## src/rtl/pwm_clock_divider_if.sv

```systemverilog
// Write port of the PWM clock divider: one strobe loads one shadow register
// (period or high time) of one channel.
interface pwm_clock_divider_if #(
  parameter int CHANNELS = 4,
  parameter int WIDTH    = 12
);
  localparam int CW = (CHANNELS > 1) ? $clog2(CHANNELS) : 1;

  logic             wr_en;
  logic [CW-1:0]    wr_chan;
  logic             wr_sel;
  logic [WIDTH-1:0] wr_data;

  modport master (output wr_en, output wr_chan, output wr_sel, output wr_data);
  modport slave  (input  wr_en, input  wr_chan, input  wr_sel, input  wr_data);
endinterface

```

## src/rtl/pwm_clock_divider.sv

```systemverilog
// Multi-channel programmable clock divider / PWM generator. Settings are
// written into shadow registers and reach the active set only at a period boundary.
module pwm_clock_divider #(
  parameter int CHANNELS       = 4,
  parameter int WIDTH          = 12,
  parameter int DEFAULT_PERIOD = 390,
  parameter int DEFAULT_HIGH   = 195
) (
  input  logic                clock,
  input  logic                resetn,
  input  logic [CHANNELS-1:0] enable,
  pwm_clock_divider_if.slave  wr,
  output logic [CHANNELS-1:0] pwm_out,
  output logic [CHANNELS-1:0] period_tick,
  output logic [CHANNELS-1:0] update_pending
);

  localparam logic [WIDTH-1:0] DEF_PER = WIDTH'(DEFAULT_PERIOD);
  localparam logic [WIDTH-1:0] DEF_HI  = WIDTH'(DEFAULT_HIGH);

  logic [WIDTH-1:0]    cnt_q    [CHANNELS];
  logic [WIDTH-1:0]    cnt_d    [CHANNELS];
  logic [WIDTH-1:0]    per_act_q[CHANNELS];
  logic [WIDTH-1:0]    per_act_d[CHANNELS];
  logic [WIDTH-1:0]    hi_act_q [CHANNELS];
  logic [WIDTH-1:0]    hi_act_d [CHANNELS];
  logic [WIDTH-1:0]    per_sh_q [CHANNELS];
  logic [WIDTH-1:0]    per_sh_d [CHANNELS];
  logic [WIDTH-1:0]    hi_sh_q  [CHANNELS];
  logic [WIDTH-1:0]    hi_sh_d  [CHANNELS];
  logic [CHANNELS-1:0] en_q;
  logic [CHANNELS-1:0] pend_q;
  logic [CHANNELS-1:0] pend_d;
  logic [CHANNELS-1:0] hit;

  always_comb begin
    cnt_d     = cnt_q;
    per_act_d = per_act_q;
    hi_act_d  = hi_act_q;
    per_sh_d  = per_sh_q;
    hi_sh_d   = hi_sh_q;
    pend_d    = pend_q;
    hit       = '0;
    for (int unsigned i = 0; i < CHANNELS; i++) begin
      // Out-of-range wr_chan matches no loop index, so it is dropped here.
      hit[i] = wr.wr_en && (32'(wr.wr_chan) == i);
      if (hit[i] && !wr.wr_sel) per_sh_d[i] = wr.wr_data;
      if (hit[i] &&  wr.wr_sel) hi_sh_d[i]  = wr.wr_data;
      // Load from the post-write shadow so a write on a wrap/idle edge bypasses.
      if (!en_q[i] || (cnt_q[i] == per_act_q[i])) begin
        cnt_d[i]     = '0;
        per_act_d[i] = per_sh_d[i];
        hi_act_d[i]  = hi_sh_d[i];
        pend_d[i]    = 1'b0;
      end else begin
        cnt_d[i]  = cnt_q[i] + WIDTH'(1);
        pend_d[i] = pend_q[i] | hit[i];
      end
    end
  end

  always_ff @(posedge clock or negedge resetn) begin
    if (!resetn) begin
      for (int unsigned i = 0; i < CHANNELS; i++) begin
        cnt_q[i]     <= '0;
        per_act_q[i] <= DEF_PER;
        hi_act_q[i]  <= DEF_HI;
        per_sh_q[i]  <= DEF_PER;
        hi_sh_q[i]   <= DEF_HI;
      end
      en_q   <= '0;
      pend_q <= '0;
    end else begin
      cnt_q     <= cnt_d;
      per_act_q <= per_act_d;
      hi_act_q  <= hi_act_d;
      per_sh_q  <= per_sh_d;
      hi_sh_q   <= hi_sh_d;
      en_q      <= enable;
      pend_q    <= pend_d;
    end
  end

  always_comb begin
    pwm_out     = '0;
    period_tick = '0;
    for (int unsigned i = 0; i < CHANNELS; i++) begin
      pwm_out[i]     = en_q[i] && (cnt_q[i] < hi_act_q[i]);
      period_tick[i] = en_q[i] && (cnt_q[i] == per_act_q[i]);
    end
    update_pending = pend_q;
  end

endmodule

```

## src/flat_wrapper.sv

```systemverilog
// flat-port wrapper written by rule: the top's interface ports become plain ports
module pwm_clock_divider_flat 
#(
  parameter int CHANNELS       = 4,
  parameter int WIDTH          = 12,
  parameter int DEFAULT_PERIOD = 390,
  parameter int DEFAULT_HIGH   = 195
)
  (clock, resetn, enable, pwm_out, period_tick, update_pending, wr_wr_en, wr_wr_chan, wr_wr_sel, wr_wr_data);
  pwm_clock_divider_if #(.CHANNELS(CHANNELS), .WIDTH(WIDTH)) wr_i ();
  input  logic clock;
  input  logic resetn;
  input  logic [CHANNELS-1:0] enable;
  output logic [CHANNELS-1:0] pwm_out;
  output logic [CHANNELS-1:0] period_tick;
  output logic [CHANNELS-1:0] update_pending;
  input wire logic [$bits(wr_i.wr_en)-1:0] wr_wr_en;
  input wire logic [$bits(wr_i.wr_chan)-1:0] wr_wr_chan;
  input wire logic [$bits(wr_i.wr_sel)-1:0] wr_wr_sel;
  input wire logic [$bits(wr_i.wr_data)-1:0] wr_wr_data;
  assign wr_i.wr_en = wr_wr_en;
  assign wr_i.wr_chan = wr_wr_chan;
  assign wr_i.wr_sel = wr_wr_sel;
  assign wr_i.wr_data = wr_wr_data;
  pwm_clock_divider #(.CHANNELS(CHANNELS), .WIDTH(WIDTH), .DEFAULT_PERIOD(DEFAULT_PERIOD), .DEFAULT_HIGH(DEFAULT_HIGH)) u_core (.clock(clock), .resetn(resetn), .enable(enable), .wr(wr_i), .pwm_out(pwm_out), .period_tick(period_tick), .update_pending(update_pending));
endmodule
```

## config.mk

```make
export PLATFORM = asap7
export DESIGN_NAME = pwm_clock_divider_flat
export DESIGN_NICKNAME = d
export VERILOG_FILES = /design/src/rtl/pwm_clock_divider_if.sv /design/src/rtl/pwm_clock_divider.sv /design/src/flat_wrapper.sv
export SDC_FILE = /design/constraint.sdc
export NUM_CORES = 1
export LEC_CHECK = 0
export BUFFER_PORTS_ARGS = -buffer_cell BUFx2_ASAP7_75t_R
export CORE_MARGIN = 1
export CORE_UTILIZATION = 30
export CORNER = BC
export DETAILED_ROUTE_END_ITERATION = 8
export GPL_TIMING_DRIVEN = 1
export SYNTH_ARGS = -nofsm -noshare
export SYNTH_HDL_FRONTEND = slang
export SYNTH_SLANG_ARGS = --single-unit
```

## constraint.sdc

```tcl
# times in ps, capacitances in fF
create_clock -name clock -period 260 [get_ports clock]
set_input_delay 52 -clock clock [delete_from_list [all_inputs] [get_ports clock]]
set_output_delay 52 -clock clock [all_outputs]
set_load 2 [all_outputs]
```

## asap7_excerpts/config.mk

```make
# Excerpt of asap7/config.mk
# The design's config.mk overrides what is set with ?=.
export DONT_USE_CELLS          = *x1p*_ASAP7* *xp*_ASAP7*
export DONT_USE_CELLS          += SDF* ICG*
export PLACE_DENSITY ?= 0.60
export MIN_ROUTING_LAYER       ?= M2
export MIN_CLK_ROUTING_LAYER   ?= M4
export MAX_ROUTING_LAYER       ?= M7
```

## asap7_excerpts/tech.lef

```lef
# Excerpt of asap7/lef/asap7_tech_1x_201209.lef
LAYER M1
  TYPE ROUTING ;
  DIRECTION VERTICAL ;
  PITCH 0.036 ;
  WIDTH 0.018 ;
END M1
LAYER M2
  TYPE ROUTING ;
  DIRECTION HORIZONTAL ;
  WIDTH 0.018 ;
  PITCH 0.045 0.036 ;
END M2
LAYER M3
  TYPE ROUTING ;
  DIRECTION VERTICAL ;
  PITCH 0.036 ;
  WIDTH 0.018 ;
END M3
LAYER M4
  TYPE ROUTING ;
  DIRECTION HORIZONTAL ;
  PITCH 0.048 ;
  WIDTH 0.024 ;
END M4
LAYER M5
  TYPE ROUTING ;
  DIRECTION VERTICAL ;
  PITCH 0.048 ;
  WIDTH 0.024 ;
END M5
LAYER M6
  TYPE ROUTING ;
  DIRECTION HORIZONTAL ;
  PITCH 0.064 ;
  WIDTH 0.032 ;
END M6
LAYER M7
  TYPE ROUTING ;
  DIRECTION VERTICAL ;
  PITCH 0.064 ;
  WIDTH 0.032 ;
  TYPE ROUTING ;
  DIRECTION VERTICAL ;
END M7
# Excerpt of asap7/lef/asap7sc7p5t_28_R_1x_220121a.lef
SITE asap7sc7p5t
  CLASS CORE ;
  SIZE 0.054 BY 0.270 ;
END asap7sc7p5t
```

## asap7_excerpts/setRC.tcl

```tcl
# Excerpt of asap7/setRC.tcl
# kohm/um and fF/um, for estimates until the routed wires are extracted.
set_layer_rc -layer M2 -resistance 4.62311E-02 -capacitance 1.84542E-01
set_layer_rc -layer M3 -resistance 3.63251E-02 -capacitance 1.53955E-01
set_layer_rc -layer M4 -resistance 2.03083E-02 -capacitance 1.89434E-01
set_layer_rc -layer M5 -resistance 1.93005E-02 -capacitance 1.71593E-01
set_layer_rc -layer M6 -resistance 1.18619E-02 -capacitance 1.76146E-01
set_layer_rc -layer M7 -resistance 1.25311E-02 -capacitance 1.47030E-01
set_wire_rc -signal -resistance 3.23151E-02 -capacitance 1.73323E-01
set_wire_rc -clock -resistance 5.13971E-02 -capacitance 1.44549E-01
```

## asap7_excerpts/cells.lib

```liberty
/* An excerpt, not the whole library; the values are those that the flow read. Cells: for some kinds
   of gate, the type with the most instances after synthesis of the first run. Some cells of the
   worst setup path after layout of the first run are included. Some of that path's arcs have their
   delay table, with only the index points near the path's slews and loads. Where several tables fit
   an arc's edges, the slowest sets its delay; tables that set no delay on this path are left out.
   The other tables are samples, cut to their first index points. All files have the units and
   conditions of the first. Other cells, attributes and tables are omitted. */
/* asap7/lib/NLDM/asap7sc7p5t_AO_RVT_FF_nldm_211120.lib.gz */
library (asap7sc7p5t_AO_RVT_FF_nldm_211120) {
  delay_model : table_lookup;
  capacitive_load_unit (1,ff);
  leakage_power_unit : "1pW";
  time_unit : "1ps";
  voltage_unit : "1V";
  input_threshold_pct_fall : 50;
  input_threshold_pct_rise : 50;
  nom_temperature : 0;
  nom_voltage : 0.77;
  output_threshold_pct_fall : 50;
  output_threshold_pct_rise : 50;
  slew_lower_threshold_pct_fall : 10;
  slew_lower_threshold_pct_rise : 10;
  slew_upper_threshold_pct_fall : 90;
  slew_upper_threshold_pct_rise : 90;
  operating_conditions (PVT_0P77V_0C) {
    process : 1;
    temperature : 0;
    voltage : 0.77;
  }
  lu_table_template (delay_template_7x7_x1) {
    variable_1 : input_net_transition;
    variable_2 : total_output_net_capacitance;
  }
  cell (AO211x2_ASAP7_75t_R) {
    area : 0.23328;
    pin (Y) {
      direction : output;
      function : "(A1 * A2) + (B) + (C)";
      timing () {
        related_pin : "B";
        timing_sense : positive_unate;
        timing_type : combinational;
        when : "(A1 * !A2 * !C)";
        cell_fall (delay_template_7x7_x1) {
          index_1 ("10, 20");
          index_2 ("1.44, 2.88, 5.76");
          values ( \
            "18.0711, 20.5558, 24.6892", \
            "20.2656, 22.7499, 26.8783" \
          );
        }
      }
    }
    pin (A1) {
      direction : input;
      capacitance : 0.99904;
      rise_capacitance : 0.983469;
      fall_capacitance : 0.99904;
    }
    pin (A2) {
      direction : input;
      capacitance : 0.946684;
      rise_capacitance : 0.937693;
      fall_capacitance : 0.946684;
    }
    pin (B) {
      direction : input;
      capacitance : 0.903784;
      rise_capacitance : 0.888468;
      fall_capacitance : 0.903784;
    }
    pin (C) {
      direction : input;
      capacitance : 0.944065;
      rise_capacitance : 0.944065;
      fall_capacitance : 0.942056;
    }
  }
}
/* asap7/lib/NLDM/asap7sc7p5t_INVBUF_RVT_FF_nldm_220122.lib.gz */
library (asap7sc7p5t_INVBUF_RVT_FF_nldm_211120) {
  lu_table_template (delay_template_7x7_x1) {
    variable_1 : input_net_transition;
    variable_2 : total_output_net_capacitance;
  }
  cell (BUFx3_ASAP7_75t_R) {
    area : 0.08748;
    pin (Y) {
      direction : output;
      function : "A";
      timing () {
        related_pin : "A";
        timing_sense : positive_unate;
        timing_type : combinational;
        cell_fall (delay_template_7x7_x1) {
          index_1 ("5, 10, 20");
          index_2 ("1.44, 2.88");
          values ( \
            "12.1753, 13.7857", \
            "13.7892, 15.4008", \
            "16.8735, 18.4813" \
          );
        }
      }
    }
    pin (A) {
      direction : input;
      capacitance : 0.693513;
      rise_capacitance : 0.693366;
      fall_capacitance : 0.693513;
    }
  }
  cell (INVx1_ASAP7_75t_R) {
    area : 0.04374;
    leakage_power () {
      value : 32.6162;
    }
    pin (Y) {
      direction : output;
      function : "!A";
    }
    pin (A) {
      direction : input;
      capacitance : 0.683716;
      rise_capacitance : 0.683678;
      fall_capacitance : 0.683716;
    }
  }
}
/* asap7/lib/NLDM/asap7sc7p5t_OA_RVT_FF_nldm_211120.lib.gz */
library (asap7sc7p5t_OA_RVT_FF_nldm_211120) {
  lu_table_template (delay_template_7x7_x1) {
    variable_1 : input_net_transition;
    variable_2 : total_output_net_capacitance;
  }
  cell (OA211x2_ASAP7_75t_R) {
    area : 0.11664;
    pin (Y) {
      direction : output;
      function : "(A1 * B * C) + (A2 * B * C)";
      timing () {
        related_pin : "B";
        timing_sense : positive_unate;
        timing_type : combinational;
        when : "(A1 * A2 * C)";
        cell_fall (delay_template_7x7_x1) {
          index_1 ("5, 10");
          index_2 ("1.44, 2.88");
          values ( \
            "25.5709, 28.4498", \
            "27.1545, 30.0301" \
          );
        }
      }
    }
    pin (A1) {
      direction : input;
      capacitance : 0.541166;
      rise_capacitance : 0.536639;
      fall_capacitance : 0.541166;
    }
    pin (A2) {
      direction : input;
      capacitance : 0.570419;
      rise_capacitance : 0.570067;
      fall_capacitance : 0.570419;
    }
    pin (B) {
      direction : input;
      capacitance : 0.437017;
      rise_capacitance : 0.437017;
      fall_capacitance : 0.430291;
    }
    pin (C) {
      direction : input;
      capacitance : 0.447261;
      rise_capacitance : 0.447261;
      fall_capacitance : 0.439142;
    }
  }
}
/* asap7/lib/NLDM/asap7sc7p5t_SIMPLE_RVT_FF_nldm_211120.lib.gz */
library (asap7sc7p5t_SIMPLE_RVT_FF_nldm_250407) {
  lu_table_template (delay_template_7x7) {
    variable_1 : input_net_transition;
    variable_2 : total_output_net_capacitance;
  }
  cell (NAND2x1_ASAP7_75t_R) {
    area : 0.08748;
    cell_leakage_power : 73.0228;
    leakage_power () {
      value : 73.0228;
    }
    pin (Y) {
      direction : output;
      function : "(!A) + (!B)";
    }
    pin (A) {
      direction : input;
      capacitance : 1.07898;
      rise_capacitance : 1.07898;
      fall_capacitance : 1.04531;
    }
    pin (B) {
      direction : input;
      capacitance : 1.08055;
      rise_capacitance : 1.07894;
      fall_capacitance : 1.08055;
    }
  }
  cell (NOR2x1_ASAP7_75t_R) {
    area : 0.08748;
    cell_leakage_power : 45.8729;
    leakage_power () {
      value : 45.8729;
    }
    pin (Y) {
      direction : output;
      function : "(!A * !B)";
    }
    pin (A) {
      direction : input;
      capacitance : 1.08944;
      rise_capacitance : 1.05275;
      fall_capacitance : 1.08944;
    }
    pin (B) {
      direction : input;
      capacitance : 1.10419;
      rise_capacitance : 1.10419;
      fall_capacitance : 1.10223;
    }
  }
  cell (OR4x1_ASAP7_75t_R) {
    area : 0.10206;
    pin (Y) {
      direction : output;
      function : "(A) + (B) + (C) + (D)";
      timing () {
        related_pin : "D";
        timing_sense : positive_unate;
        timing_type : combinational;
        cell_fall (delay_template_7x7) {
          index_1 ("5, 10");
          index_2 ("1.44, 2.88, 5.76");
          values ( \
            "28.3551, 33.0621, 40.9857", \
            "29.148, 33.85, 41.7729" \
          );
        }
      }
    }
    pin (A) {
      direction : input;
      capacitance : 0.65693;
      rise_capacitance : 0.65693;
      fall_capacitance : 0.65538;
    }
    pin (B) {
      direction : input;
      capacitance : 0.613645;
      rise_capacitance : 0.602144;
      fall_capacitance : 0.613645;
    }
    pin (C) {
      direction : input;
      capacitance : 0.612334;
      rise_capacitance : 0.599666;
      fall_capacitance : 0.612334;
    }
    pin (D) {
      direction : input;
      capacitance : 0.630443;
      rise_capacitance : 0.61667;
      fall_capacitance : 0.630443;
    }
  }
  cell (XOR2x2_ASAP7_75t_R) {
    area : 0.16038;
    pin (Y) {
      direction : output;
      function : "(A * !B) + (!A * B)";
      timing () {
        related_pin : "A";
        timing_sense : positive_unate;
        timing_type : combinational;
        when : "!B";
        cell_fall (delay_template_7x7) {
          index_1 ("20, 40");
          index_2 ("1.44, 2.88");
          values ( \
            "23.4707, 26.0325", \
            "28.8609, 31.5017" \
          );
        }
      }
    }
    pin (A) {
      direction : input;
      capacitance : 0.995826;
      rise_capacitance : 0.918719;
      fall_capacitance : 0.995826;
    }
    pin (B) {
      direction : input;
      capacitance : 1.08174;
      rise_capacitance : 1.08174;
      fall_capacitance : 1.0752;
    }
  }
}
/* asap7/lib/NLDM/asap7sc7p5t_SEQ_RVT_FF_nldm_220123.lib */
library (asap7sc7p5t_SEQ_RVT_FF_nldm_220123) {
  power_lut_template (passive_power_template_7x1) {
    variable_1 : input_transition_time;
  }
  cell (DFFASRHQNx1_ASAP7_75t_R) {
    area : 0.37908;
    leakage_power () {
      value : 190.671;
    }
    pin (QN) {
      direction : output;
      function : "IQN";
    }
    pin (CLK) {
      direction : input;
      capacitance : 0.503152;
      rise_capacitance : 0.503152;
      fall_capacitance : 0.502958;
      internal_power () {
        when : "(!D * !RESETN * !SETN * !QN)";
        rise_power (passive_power_template_7x1) {
          index_1 ("5, 10, 20");
          values ( \
            "0.3345, 0.32966, 0.324972" \
          );
        }
      }
    }
    pin (D) {
      direction : input;
      capacitance : 0.623429;
      rise_capacitance : 0.623429;
      fall_capacitance : 0.620511;
    }
    pin (RESETN) {
      direction : input;
      capacitance : 0.802909;
      rise_capacitance : 0.802909;
      fall_capacitance : 0.800303;
    }
    pin (SETN) {
      direction : input;
      capacitance : 1.16446;
      rise_capacitance : 1.16211;
      fall_capacitance : 1.16446;
    }
    ff (IQN,IQNN) {
      clear : "!SETN";
      clocked_on : "CLK";
      next_state : "!D";
      preset : "!RESETN";
    }
  }
}
```

Word-level counts from Yosys, hierarchy flattened
Index checks and enable logic that the tools add are counted.
Cells by class
  add/sub/neg operators: 4
  order comparisons: 4
  equal/unequal tests: 7
  muxes and demuxes: 16
  bitwise gates (word level): 4
  reductions and logical operators: 30
Operator list (number)
  12-bit two-way mux: 12
  12-bit by 1-bit adder with 12-bit output (second input constant): 4
  12-bit == test: 4
  12-bit less-than comparator: 4
  1-bit logical AND: 20
  1-bit zero test: 5
  2-bit == test (second input constant): 2
  1-bit logical OR: 4
  1-bit two-way mux: 4
  1-bit OR: 4
  2-bit by 1-bit == test with 1-bit output (second input constant): 1
  2-bit zero test: 1
Word-level totals
  bits in registers: 248

Depth between registers and ports, before layout
Gate-level depths: netlist of the first run.
  word-level depth: 4
  mapped depth: 8
  depth with buffers taken out: 5

Worst setup path after synthesis of the first run
Ideal clock, no wire load.
  kind: flip-flop to output port
  from: reg u_core.cnt_q[33] in the netlist's numbering
  to: out pwm_out[1]
  data arrival time: 172.0 ps
  required time: 208.0 ps
  path slack: 36.0 ps
  stages on the path, launching flop included: 6
  cells stage by stage: DFFASRHQNx1 -> XOR2x2 -> OR4x1 -> OR4x1 -> AO211x2 -> OA211x2
On the way
  word-level cells in the longest chain between the ends: 2
RTL lines
  start, declared: RTL line pwm_clock_divider.sv:21  | logic [WIDTH-1:0] cnt_q [CHANNELS];
  start signal, assigned: RTL line pwm_clock_divider.sv:74  | cnt_q <= cnt_d;
  12-bit less-than comparator: RTL line pwm_clock_divider.sv:88  | pwm_out[i] = en_q[i] && (cnt_q[i] < hi_act_q[i]);
  1-bit logical AND: RTL line pwm_clock_divider.sv:88
  end, declared: RTL line flat_wrapper.sv:14  | output logic [CHANNELS-1:0] pwm_out;
Every way passes these cells.

Final worst setup path of the first run
  from: reg u_core.cnt_q[45] in the netlist's numbering
  to: out pwm_out[0]
The elaborated chain is that of the path after synthesis.

Use of the excerpt's cells after synthesis of the first run
Instances and area
  DFFASRHQNx1: number 248, area 94.012 µm²
  INVx1: number 129, area 5.642 µm²
  NOR2x1: number 123, area 10.760 µm²
  NAND2x1: number 103, area 9.010 µm²
  OR4x1: number 18, area 1.837 µm²
  OA211x2: number 13, area 1.516 µm²
  XOR2x2: number 10, area 1.604 µm²
  BUFx3: number 7, area 0.612 µm²
  AO211x2: number 2, area 0.467 µm²
  other types (26): number 498, area 53.319 µm²
  all cells: number 1151, area 178.780 µm²

Cell delays on the worst setup path of the routed design of the first run
With extracted wires. A load is pins plus wire; the timer also models wire resistance, so a delay can differ from the table's value at that load.
Launch
  kind: flip-flop to output port
  clock arrival at the launching flip-flop: 62.7 ps
Arcs
  DFFASRHQNx1: arc CLK -> QN, transitions rise -> fall, wire delay to the input 0.0 ps, slew at the input 14.5 ps, output load 1.98 fF, arc delay 45.5 ps
  XOR2x2: arc A -> Y, transitions fall -> fall, wire delay to the input 0.2 ps, slew at the input 22.6 ps, output load 0.84 fF, arc delay 23.1 ps
  OR4x1: arc D -> Y, transitions fall -> fall, wire delay to the input 0.1 ps, slew at the input 7.1 ps, output load 1.68 fF, arc delay 29.4 ps
  OR4x1: arc A -> Y, transitions fall -> fall, wire delay to the input 0.2 ps, slew at the input 15.2 ps, output load 1.18 fF, arc delay 25.9 ps
  AO211x2: arc B -> Y, transitions fall -> fall, wire delay to the input 0.1 ps, slew at the input 12.4 ps, output load 0.67 fF, arc delay 17.3 ps
  OA211x2: arc B -> Y, transitions fall -> fall, wire delay to the input 0.1 ps, slew at the input 5.7 ps, output load 0.71 fF, arc delay 24.3 ps
  BUFx3: arc A -> Y, transitions fall -> fall, wire delay to the input 0.0 ps, slew at the input 9.3 ps, output load 2.29 fF, arc delay 14.4 ps
End of the path
  data arrival time: 243.7 ps
  required time: 208.0 ps
  path slack: -35.7 ps

==> results of run 1 <==
-- per-stage QoR --
step | hold slack [ps] | instance area (sq um) | total power, mW
floorplan | 26.2 | 190 | 2.29
global placement | 45.3 | 196 | 2.41
detailed placement | 45.4 | 196 | 2.41
CTS | 0.210 | 207 | 3.49
global route | 5.34 | 208 | 3.59
finish | 9.95 | 208 | 3.48
-- worst max-delay path, stage by stage (launching register included) --
cell	delay, ps
DFFASRHQNx1	46
XOR2x2	23
OR4x1	29
OR4x1	26
AO211x2	17
OA211x2	24
BUFx3	14
-- placed cells by master (no fill, tap or decap), types with 2 or more instances in the layout --
master / Yosys / routed
AND2x2: 9 / 9
AND3x1: 25 / 25
AND4x1: 19 / 19
AO211x2: 2 / 2
AO21x1: 101 / 101
AO22x1: 11 / 11
AO31x2: 4 / 4
AOI21x1: 19 / 19
AOI221x1: 2 / 2
AOI22x1: 3 / 3
BUFx12: 0 / 2
BUFx16f: 0 / 12
BUFx2: 60 / 37
BUFx3: 7 / 101
BUFx6f: 1 / 12
BUFx8: 0 / 3
DFFASRHQNx1: 248 / 248
INVx1: 129 / 129
INVx3: 0 / 3
MAJx2: 9 / 9
NAND2x1: 103 / 103
NOR2x1: 123 / 123
OA211x2: 13 / 13
OA21x2: 102 / 102
OA222x2: 2 / 2
OAI21x1: 17 / 17
OAI22x1: 5 / 5
OR2x2: 15 / 15
OR3x1: 18 / 18
OR4x1: 18 / 18
TIEHIx1: 1 / 248
XNOR2x2: 69 / 69
XOR2x2: 10 / 10
-- synth_stat cells, drive strengths merged, types with 3 or more instances --
master,n
OR2,15
NOR2,123
AND4,19
AO21,101
XNOR2,69
MAJ,9
XOR2,10
AO31,4
OAI21,17
OA21,102
AND2,10
DFFASRHQN,248
INV,129
AOI22,3
OR4,18
OR3,18
OA211,13
AO22,11
AND3,25
BUF,68
AOI21,19
OAI22,5
NAND2,103
-- area by class of cell --
cell class / count / area share [%]
tie: 248 / 5.21
tap: 180 / 2.52
timing repair buffer: 148 / 6.33
clock buffer: 20 / 2.43
clock inverter: 4 / 0.154
sequential: 248 / 45.1
multi-input combinational: 705 / 35.5
inverter: 129 / 2.71
-- cells by family after synthesis --
kind of cell / after synthesis / share of synthesized area (%)
buf+inv: 197 / 6.03
compound gates: 284 / 16.9
other cells: 1 / 0.0245
xor+xnor: 79 / 7.09
simple gates: 333 / 16.7
fa+ha+maj: 9 / 0.661
flops: 248 / 52.6
-- report_power, final --
part	internal (mW)	switching, mW	total (mW)
clock network	0.547	0.505	1.05
registers	1.47	0.144	1.61
logic	0.436	0.378	0.815
-- path summary, 6_finish.rpt --
path | end | slack (ps)
min in group asynchronous | u_core.per_sh_q[35] | 14
max in group asynchronous | u_core.per_act_q[13] | 150
worst max register to register | u_core.cnt_q[35] | 18
worst min register to register | u_core.hi_sh_q[3] | 46
worst min-delay path | u_core.en_q[1] | 10
worst max-delay path | pwm_out[0] | -36
-- flip-flops by register name, summed over array words and instances, names as in the netlist --
signal,count
u_core.cnt_q,48
u_core.en_q,4
u_core.hi_act_q,48
u_core.hi_sh_q,48
u_core.per_act_q,48
u_core.per_sh_q,48
u_core.update_pending,4
-- layer usage --
| metal | vias to the layer above | GRT usage (%) |
|---|---|---|
| M7 | - | 0 |
| M6 | 0 | 0 |
| M5 | 0 | 1.09 |
| M4 | 46 | 1.02 |
| M3 | 456 | 11.3 |
| M2 | 6534 | 15.5 |
| M1 | 4168 | - |
-- repair_timing --
action / CTS / global route
hold endpoints to repair: 14 / 1
gates resized for setup: 8 / 0
hold buffers: 9 / 1
pin swaps: 14 / 7
setup buffers: 46 / 17
setup endpoints to repair: 8 / 8
gates cloned: 0 / 0
==> key figures, run 1 <==
CTS
  – CTS tree: built
  – CTS H-tree lvls: 1
  – Worst skew pair latency: 64 ps
  – Total CTS buffers: 15
  – Clk root buf: BUFx8
  – Clock transition at path regs: ~15 ps
  – Clock Sinks: around 250
  – CTS Buffer Depth: 3

Place
  – Dpl hpwl: 2400 um
  – Placer congestion estimate: between 0.5 and 0.6
  – Cells after DPL: 1585
  – Pre-CTS WS: 23.9 ps
  – IO Port Bufs: 33

Logic synthesis
  – Yosys top cell area share: 52.6%
  – Ranking of synthesized cells by area: DFFASRHQNx1 53%, XNOR2x2 6.2%, NOR2x1 6.0%
  – Sequential area share after synthesis: a little over half
  – Yosys warns: 1
  – Asr flop ratio synth: 100%
  – Synth area leader: DFFASRHQNx1
  – Post-synth top flop: DFFASRHQNx1
  – Yosys cell types: 35
  – Seq cells post-synth: 248
  – Gate count of the mapped netlist: 1151
  – Mapped Area: 179 sq um
  – Avg Cell Area, Syn: between 0.15 and 0.2 sq um

Global routing
  – Largest net degree at the start of global routing: 54
  – Total track usage: 5.91%
  – Vias in the first global route: 9903
  – First-pass GRT wire length: roughly 5400 um
  – Grt total ovfl: 0

Power and ir drop
  – Pwr dens: 16700 mW/mm^2
  – Static Leak: 102 nW
  – Peak supply drop: 6.31 mV

Setup path
  – Req. time, crit path: 208 ps
  – Reg-to-reg startpoint: u_core.cnt_q[25]
  – CP Class: reg -> out
  – CP Launch Point: u_core.cnt_q[45]
  – Worst Setup End Kind: primary output
  – Worst Path Max Fanout: 2
  – CP startpoint kind: flip-flop
  – CP arrival: 244 ps
  – Register-to-Register Path Depth: 8

Drt
  – Wire length per cell: roughly 2.1 um
  – Wire length on M2: around 1500 um
  – Drt pass-1 iters: 4
  – M3 wire length: between 1500 and 2000 um
  – Top Metal Used: M5
  – Routed via count: 11200
  – Initial DRC count: ~260
  – ANT nets after route: 0
  – Remaining DRCs: 0
  – Detailed Route WL: approximately 3500 um
  – M4 WL: 232 um
  – Via density: 6.66

Status
  – Outcome: finished with violations
  – Failing checks: negative setup slack

STA
  – Fmax: 3380 MHz
  – Final setup fails: 8
  – Final period utilization: 114%
  – Min Tclk post-route: between 200 and 300 ps
  – Worst-margin pin slew: roughly 110 ps
  – Setup Skew: between 5 and 6 ps
  – Slew margin rel.: 65.5%
  – Final slew viol count: 0
  – Fin. Hold Viols: 0
  – Setup ws final: -35.7 ps
  – Setup TNS: -168 ps
  – RSZ-0062 raised after global routing: true

Layout
  – Final nets: about 1500
  – Area of the multi-input gates: ~74 sq um
  – FILL cells: 2690
  – P&R area growth vs syn: 16.5%
  – Antenna Cells: 0
  – Fin util: 35.2%
  – Share of cells above drive strength 1: 27.3%
  – Layout Cells excl Fill: 1682
  – Reg area: 94.0 sq um

Worst hold path
  – HP Class: in -> reg
  – Worst hold path depth: 3
  – Min-Delay Startpoint: enable[1]

Floorplan
  – Io pins: 34
  – Die Area: 698 sq um
  – Core ar.: 592 sq um
  – Die height: 26.4 um
  – DIE WIDTH: 26.4 um
  – Initial Util: 30.2%
  – Cell row count: 90

Run
  – Max Cap Viol: 0
No activity file was read; power rests on OpenSTA's default activity.
==> run 2: changes to the inputs <==
==> constraint.sdc (replaced) <==
# times in ps, capacitances in fF
create_clock -name clock -period 240 [get_ports clock]
set_input_delay 48 -clock clock [delete_from_list [all_inputs] [get_ports clock]]
set_output_delay 48 -clock clock [all_outputs]
set_load 2 [all_outputs]
==> key figures, run 2 (synthesized netlist as in run 1, its figures left out) <==
STA
  – Worst-margin pin slew: 69.5 ps (was 110 ps)
  – Fin. Hold Viols: 0 (unchanged)
  – Setup Skew: 6.24 ps (was 5.19 ps)
  – Final setup fails: 8 (unchanged)
  – Final slew viol count: 0 (unchanged)
  – Worst-case hold slack: 4.71 ps (was 9.95 ps)
  – Slew margin rel.: 78.3% (was 65.5%)
  – RSZ-0062 raised after global routing: true (unchanged)
  – Min Tclk post-route: a little under 300 ps
  – Setup ws final: -53.7 ps (was -35.7 ps)
  – Final period utilization: 122%
  – Fmax: 3410 MHz

Layout
  – Area of the multi-input gates: 74.0 sq um (was 73.9 sq um)
  – P&R area growth vs syn: 17.2% (was 16.5%)
  – Antenna Cells: 0 (unchanged)
  – FILL cells: 2696 (was 2690)
  – Share of cells above drive strength 1: 27.8% (was 27.3%)
  – Layout Cells excl Fill: 1689 (was 1682)
  – Final nets: 1524 (was 1517)
  – Post-route cell area: 210 sq um (was 208 sq um)
  – Commonest cells after routing, fill and taps aside: 248 x DFFASRHQNx1, 248 x TIEHIx1, 128 x INVx1, 123 x NOR2x1, 105 x BUFx3 (was 248 x DFFASRHQNx1, 248 x TIEHIx1, 129 x INVx1, 123 x NOR2x1, 103 x NAND2x1)
  – Reg area: 94.0 sq um (unchanged)

Global routing
  – Vias in the first global route: 10000 (was 9903)
  – Total track usage: 6.10% (was 5.91%)
  – First-pass GRT wire length: 5500 um (was 5380 um)
  – Largest net degree at the start of global routing: 37 (was 54)
  – Grt total ovfl: 0 (unchanged)

Setup path
  – Crit-path most repeated cell: OR4x1 (unchanged)
  – Req. time, crit path: 192 ps (was 208 ps)
  – CP Class: reg -> out (unchanged)
  – Worst Path Max Fanout: 2 (unchanged)
  – CP startpoint kind: flip-flop (unchanged)
  – Worst Setup End Kind: primary output (unchanged)
  – CP arrival: 246 ps (was 244 ps)
  – Worst-path cell chain: XOR2x2, OR4x1, OR4x1, AO211x2, OA211x2, BUFx3 (unchanged)
  – Worst path slowest cell: DFFASRHQNx1 (unchanged)
  – Worst path max stage delay: 46 ps (about the same)

CTS
  – CTS H-tree lvls: 1 (unchanged)
  – Worst skew pair latency: 64 ps (about the same)
  – CTS Buffer Depth: 3 (unchanged)
  – Clk root buf: BUFx8 (unchanged)
  – CTS tree: built (unchanged)
  – Clock Sinks: 248 (unchanged)
  – Total CTS buffers: 15 (unchanged)
  – Clock transition at path regs: 16 ps (was 15 ps)

Place
  – Dpl hpwl: 2540 um (was 2400 um)
  – IO Port Bufs: 33 (unchanged)
  – Area post-placement: 199 sq um (was 196 sq um)
  – Cells after DPL: 1609 (was 1585)
  – Placer congestion estimate: 0.554 (was 0.565)

Status
  – Outcome: finished with violations (unchanged)
  – Failing checks: negative setup slack (unchanged)

Drt
  – Initial DRC count: 261 (was 262)
  – ANT nets after route: 0 (unchanged)
  – Wire length per cell: 2.11 um (was 2.06 um)
  – Via density: 6.71 (was 6.66)
  – Detailed Route WL: 3560 um (was 3470 um)
  – Drt pass-1 iters: 3 (was 4)
  – Remaining DRCs: 0 (unchanged)
  – Routed via count: 11300 (was 11200)

Floorplan
  – Cell row count: 90 (unchanged)
  – DIE WIDTH: 26.4 um (unchanged)
  – Core ar.: 592 sq um (unchanged)
  – Initial Util: 30.2% (unchanged)
  – Die height: 26.4 um (unchanged)
  – Die Area: 698 sq um (unchanged)
  – Io pins: 34 (unchanged)

Worst hold path
  – HP Class: in -> reg (unchanged)

Power and ir drop
  – Clock network power share: 30.5% (was 30.2%)
  – Comb power frac: 23.4% (about the same)
  – Static Leak: 103 nW (was 102 nW)
  – Net Sw Power: 1.13 mW (was 1.03 mW)
  – Internal Power: 2.67 mW (was 2.45 mW)
  – Sequential share of power: 46.1% (was 46.3%)
  – Pwr dens: 18100 mW/mm^2 (was 16700 mW/mm^2)
  – Switching Share: 29.7% (was 29.5%)
  – Peak supply drop: 6.02 mV (was 6.31 mV)

Run
  – Max Cap Viol: 0 (unchanged)
-- run 2: final cells by class --
type / instances / share of cell area (%)
tap: 180 / 2.50
clock inverter: 4 / 0.383
timing repair buffer: 155 / 6.64
inverter: 129 / 2.70
clock buffer: 20 / 2.43
multi-input combinational: 705 / 35.3
tie: 248 / 5.18
sequential: 248 / 44.9
-- run 2: repair_timing --
action	CTS	global route
setup buffers	35	10
pin swaps	19	8
resized for setup	8	5
hold buffers	11	0
hold endpoints to repair	17	0
endpoints found under the setup margin	8	9
-- run 2: critical path: cells and delay by family, from the launching register on --
| kind | cells | cell delay [ps] |
|---|---|---|
| simple gates | 2 | 54 |
| xor+xnor | 1 | 23 |
| flops | 1 | 46 |
| buf+inv | 1 | 15 |
| compound gates | 2 | 42 |
-- run 2: final timing paths --
kind | from | end | slack, ps | cells past startpoint
max in group asynchronous | resetn | u_core.cnt_q[5] | 128 | 5
setup reg to reg | u_core.cnt_q[37] | u_core.hi_act_q[44] | 10 | 8
hold / removal | enable[1] | u_core.en_q[1] | 5 | 3
hold reg to reg | u_core.update_pending[0] | u_core.update_pending[0] | 41 | 1
min in group asynchronous | resetn | u_core.per_sh_q[25] | 14 | 3
setup / recovery | u_core.cnt_q[33] | pwm_out[1] | -54 | 6
-- run 2: power by group through the flow --
stage,sequential [mW],clock (mW),combinational (mW)
floorplan,1.76,0,0.724
global placement,1.78,0,0.842
detailed placement,1.78,0,0.850
CTS,1.75,1.17,0.879
global route,1.76,1.22,0.930
finish,1.75,1.16,0.887
-- run 2: stage by stage --
step	worst slack [ps]	setup TNS (ps)	power (mW)	utilization, %
floorplan	16.3	0	2.48	-
global placement	10.6	0	2.62	33.6
detailed placement	11.0	0	2.63	33.6
CTS	-54.8	-338	3.81	35.2
global route	-63.4	-379	3.91	35.4
finish	-53.7	-300	3.79	35.4
-- run 2: layer usage --
| layer | global-route usage [%] | share of wire (%) | wire (um) | up-vias |
|---|---|---|---|---|
| M7 | 0 | 0 | 0 | - |
| M6 | 0 | 0 | 0 | 0 |
| M5 | 1.13 | 2.4 | 85 | 0 |
| M4 | 1.22 | 7.0 | 250 | 41 |
| M3 | 12.1 | 48 | 1720 | 529 |
| M2 | 15.4 | 42 | 1510 | 6588 |
| M1 | - | - | - | 4182 |
==> run 3: changes to the inputs <==
--- a/config.mk
+++ b/config.mk
@@ -11,6 +11,7 @@
 export CORNER = BC
 export DETAILED_ROUTE_END_ITERATION = 8
 export GPL_TIMING_DRIVEN = 1
+export SKIP_CTS_REPAIR_TIMING = 1
 export SYNTH_ARGS = -nofsm -noshare
 export SYNTH_HDL_FRONTEND = slang
 export SYNTH_SLANG_ARGS = --single-unit
==> key figures, run 3 (synthesized netlist as in run 1, its figures left out) <==
Status
  – Outcome: finished with violations (unchanged)
  – Failing checks: negative setup slack (unchanged)

Drt
  – Remaining DRCs: 0 (unchanged)
  – Initial DRC count: 261 (unchanged)
  – Detailed Route WL: 3550 um (was 3560 um)
  – Wire length per cell: 2.11 um (about the same)
  – Via density: 6.73 (was 6.71)
  – Drt pass-1 iters: 4 (was 3)
  – ANT nets after route: 0 (unchanged)
  – Routed via count: 11300 (about the same)

Global routing
  – M4 Resource Use GR: 1.19% (was 1.22%)
  – Grt M3 use: 11.8% (was 12.1%)
  – Total track usage: 6.00% (was 6.10%)
  – Vias in the first global route: 9814 (was 10000)
  – M2 Resource Use GR: 15.3% (was 15.4%)
  – Grt total ovfl: 0 (unchanged)
  – First-pass GRT wire length: 5400 um (was 5500 um)
  – Most used routing layer: M2 (unchanged)
  – Largest net degree at the start of global routing: 37 (unchanged)

Setup path
  – Worst Setup End Kind: primary output (unchanged)
  – Worst Path Max Fanout: 3 (was 2)
  – Worst-path cell chain: XOR2x2, OR4x1, OR4x1, AO211x2, OA211x2, BUFx2 (was XOR2x2, OR4x1, OR4x1, AO211x2, OA211x2, BUFx3)
  – Worst path bufs/invs: 1 (unchanged)
  – Req. time, crit path: 192 ps (about the same)
  – CP startpoint kind: flip-flop (unchanged)
  – CP arrival: 247 ps (was 246 ps)
  – Crit-path most repeated cell: OR4x1 (unchanged)
  – Worst path slowest cell: DFFASRHQNx1 (unchanged)
  – Worst path top cell family by delay: simple AND/OR/NAND/NOR gates (unchanged)
  – CP Class: reg -> out (unchanged)
  – Worst path max stage delay: 50 ps (was 46 ps)

Floorplan
  – Io pins: 34 (unchanged)
  – Cell row count: 90 (unchanged)
  – Core ar.: 592 sq um (unchanged)
  – Die height: 26.4 um (unchanged)
  – Initial Util: 30.2% (unchanged)
  – Die Area: 698 sq um (unchanged)
  – DIE WIDTH: 26.4 um (unchanged)

Layout
  – P&R area growth vs syn: 16.8% (was 17.2%)
  – Antenna Cells: 0 (unchanged)
  – Commonest cells after routing, fill and taps aside: 248 x DFFASRHQNx1, 248 x TIEHIx1, 128 x INVx1, 123 x NOR2x1, 103 x NAND2x1 (was 248 x DFFASRHQNx1, 248 x TIEHIx1, 128 x INVx1, 123 x NOR2x1, 105 x BUFx3)
  – Post-route cell area: 209 sq um (was 210 sq um)
  – Reg area: 94.0 sq um (unchanged)
  – FILL cells: 2703 (was 2696)
  – Area of the multi-input gates: 74.0 sq um (about the same)
  – Share of cells above drive strength 1: 27.4% (was 27.8%)
  – Final nets: 1517 (was 1524)

STA
  – Setup ws final: -54.7 ps (was -53.7 ps)
  – Slew margin rel.: 77.7% (was 78.3%)
  – Worst-case hold slack: 5.53 ps (was 4.71 ps)
  – Setup Skew: 5.87 ps (was 6.24 ps)
  – Worst-margin pin slew: 71.3 ps (was 69.5 ps)
  – Fmax: 3390 MHz (was 3410 MHz)
  – Final period utilization: 123% (was 122%)
  – Final slew viol count: 0 (unchanged)
  – Setup TNS: -319 ps (was -300 ps)
  – Fin. Hold Viols: 0 (unchanged)
  – Final setup fails: 8 (unchanged)
  – RSZ-0062 raised after global routing: true (unchanged)
  – Min Tclk post-route: 295 ps (was 294 ps)

Run
  – Max Cap Viol: 0 (unchanged)

Power and ir drop
  – Pwr dens: 18100 mW/mm^2 (about the same)
  – Static Leak: 102 nW (was 103 nW)
  – Overall Power: 3.79 mW (about the same)
  – Peak supply drop: 6.02 mV (about the same)

Place
  – Placer congestion estimate: 0.554 (unchanged)
  – Area post-placement: 199 sq um (unchanged)
  – Dpl hpwl: 2540 um (unchanged)
  – IO Port Bufs: 33 (unchanged)

Worst hold path
  – HP Class: in -> reg (unchanged)

CTS
  – CTS tree: built (unchanged)
  – Clock Sinks: 248 (unchanged)
  – Worst skew pair latency: 64 ps (about the same)
  – Clk root buf: BUFx8 (unchanged)
  – CTS Buffer Depth: 3 (unchanged)
  – CTS H-tree lvls: 1 (unchanged)
  – Clock transition at path regs: 16 ps (about the same)
  – Total CTS buffers: 15 (unchanged)
==> run 3: changes by cell type in the layout (fill, tap and decap cells not counted), sizes merged <==
cell	change
BUF	-7
==> run 3: metrics by stage <==
stage               std cells  util (%)  worst slack, ps
CTS                      1633      34.6            -59.4
global route             1682      35.3            -63.7
floorplan                1398         -             16.3
global placement         1609      33.6             10.6
detailed placement       1609      33.6             11.0
finish                   1682      35.3            -54.7
==> run 3: power by group <==
group	switching [mW]	total [mW]	internal (mW)	leakage, nW
logic	0.407	0.881	0.473	67.6
clock network	0.557	1.16	0.600	5.29
registers	0.159	1.75	1.59	29.0
total	1.12	3.79	2.66	102
==> run 3: area by class of cell <==
class,count,area share [%]
Tie cell,248,5.19
Clock inverter,4,0.384
Timing Repair Buffer,148,6.33
Tap cell,180,2.51
Clock buffer,20,2.44
Inverter,129,2.71
Multi-Input combinational cell,705,35.4
Sequential cell,248,45.0
==> run 3: worst min-delay path, cell delays in order <==
cell and delay, ps:
BUFx2 10, BUFx2 12, BUFx2 12
==> run 3: worst paths after layout <==
check | end | slack [ps] | from | depth (start not counted)
setup / recovery | pwm_out[0] | -55 | u_core.hi_act_q[47] | 6
hold / removal | u_core.en_q[1] | 6 | enable[1] | 3
setup reg to reg | u_core.hi_act_q[44] | 11 | u_core.cnt_q[37] | 7
hold reg to reg | u_core.update_pending[0] | 41 | u_core.update_pending[0] | 1
max in group asynchronous | u_core.cnt_q[5] | 129 | resetn | 5
min in group asynchronous | u_core.per_act_q[26] | 15 | resetn | 3
==> run 3: metal layers <==
| layer | routed length [um] | part of all wire, % | up-vias |
|---|---|---|---|
| M1 | - | - | 4168 |
| M6 | 0 | 0 | 0 |
| M5 | 77 | 2.2 | 0 |
| M4 | 228 | 6.4 | 38 |
| M7 | 0 | 0 | - |
| M2 | 1520 | 43 | 6633 |
| M3 | 1720 | 48 | 473 |
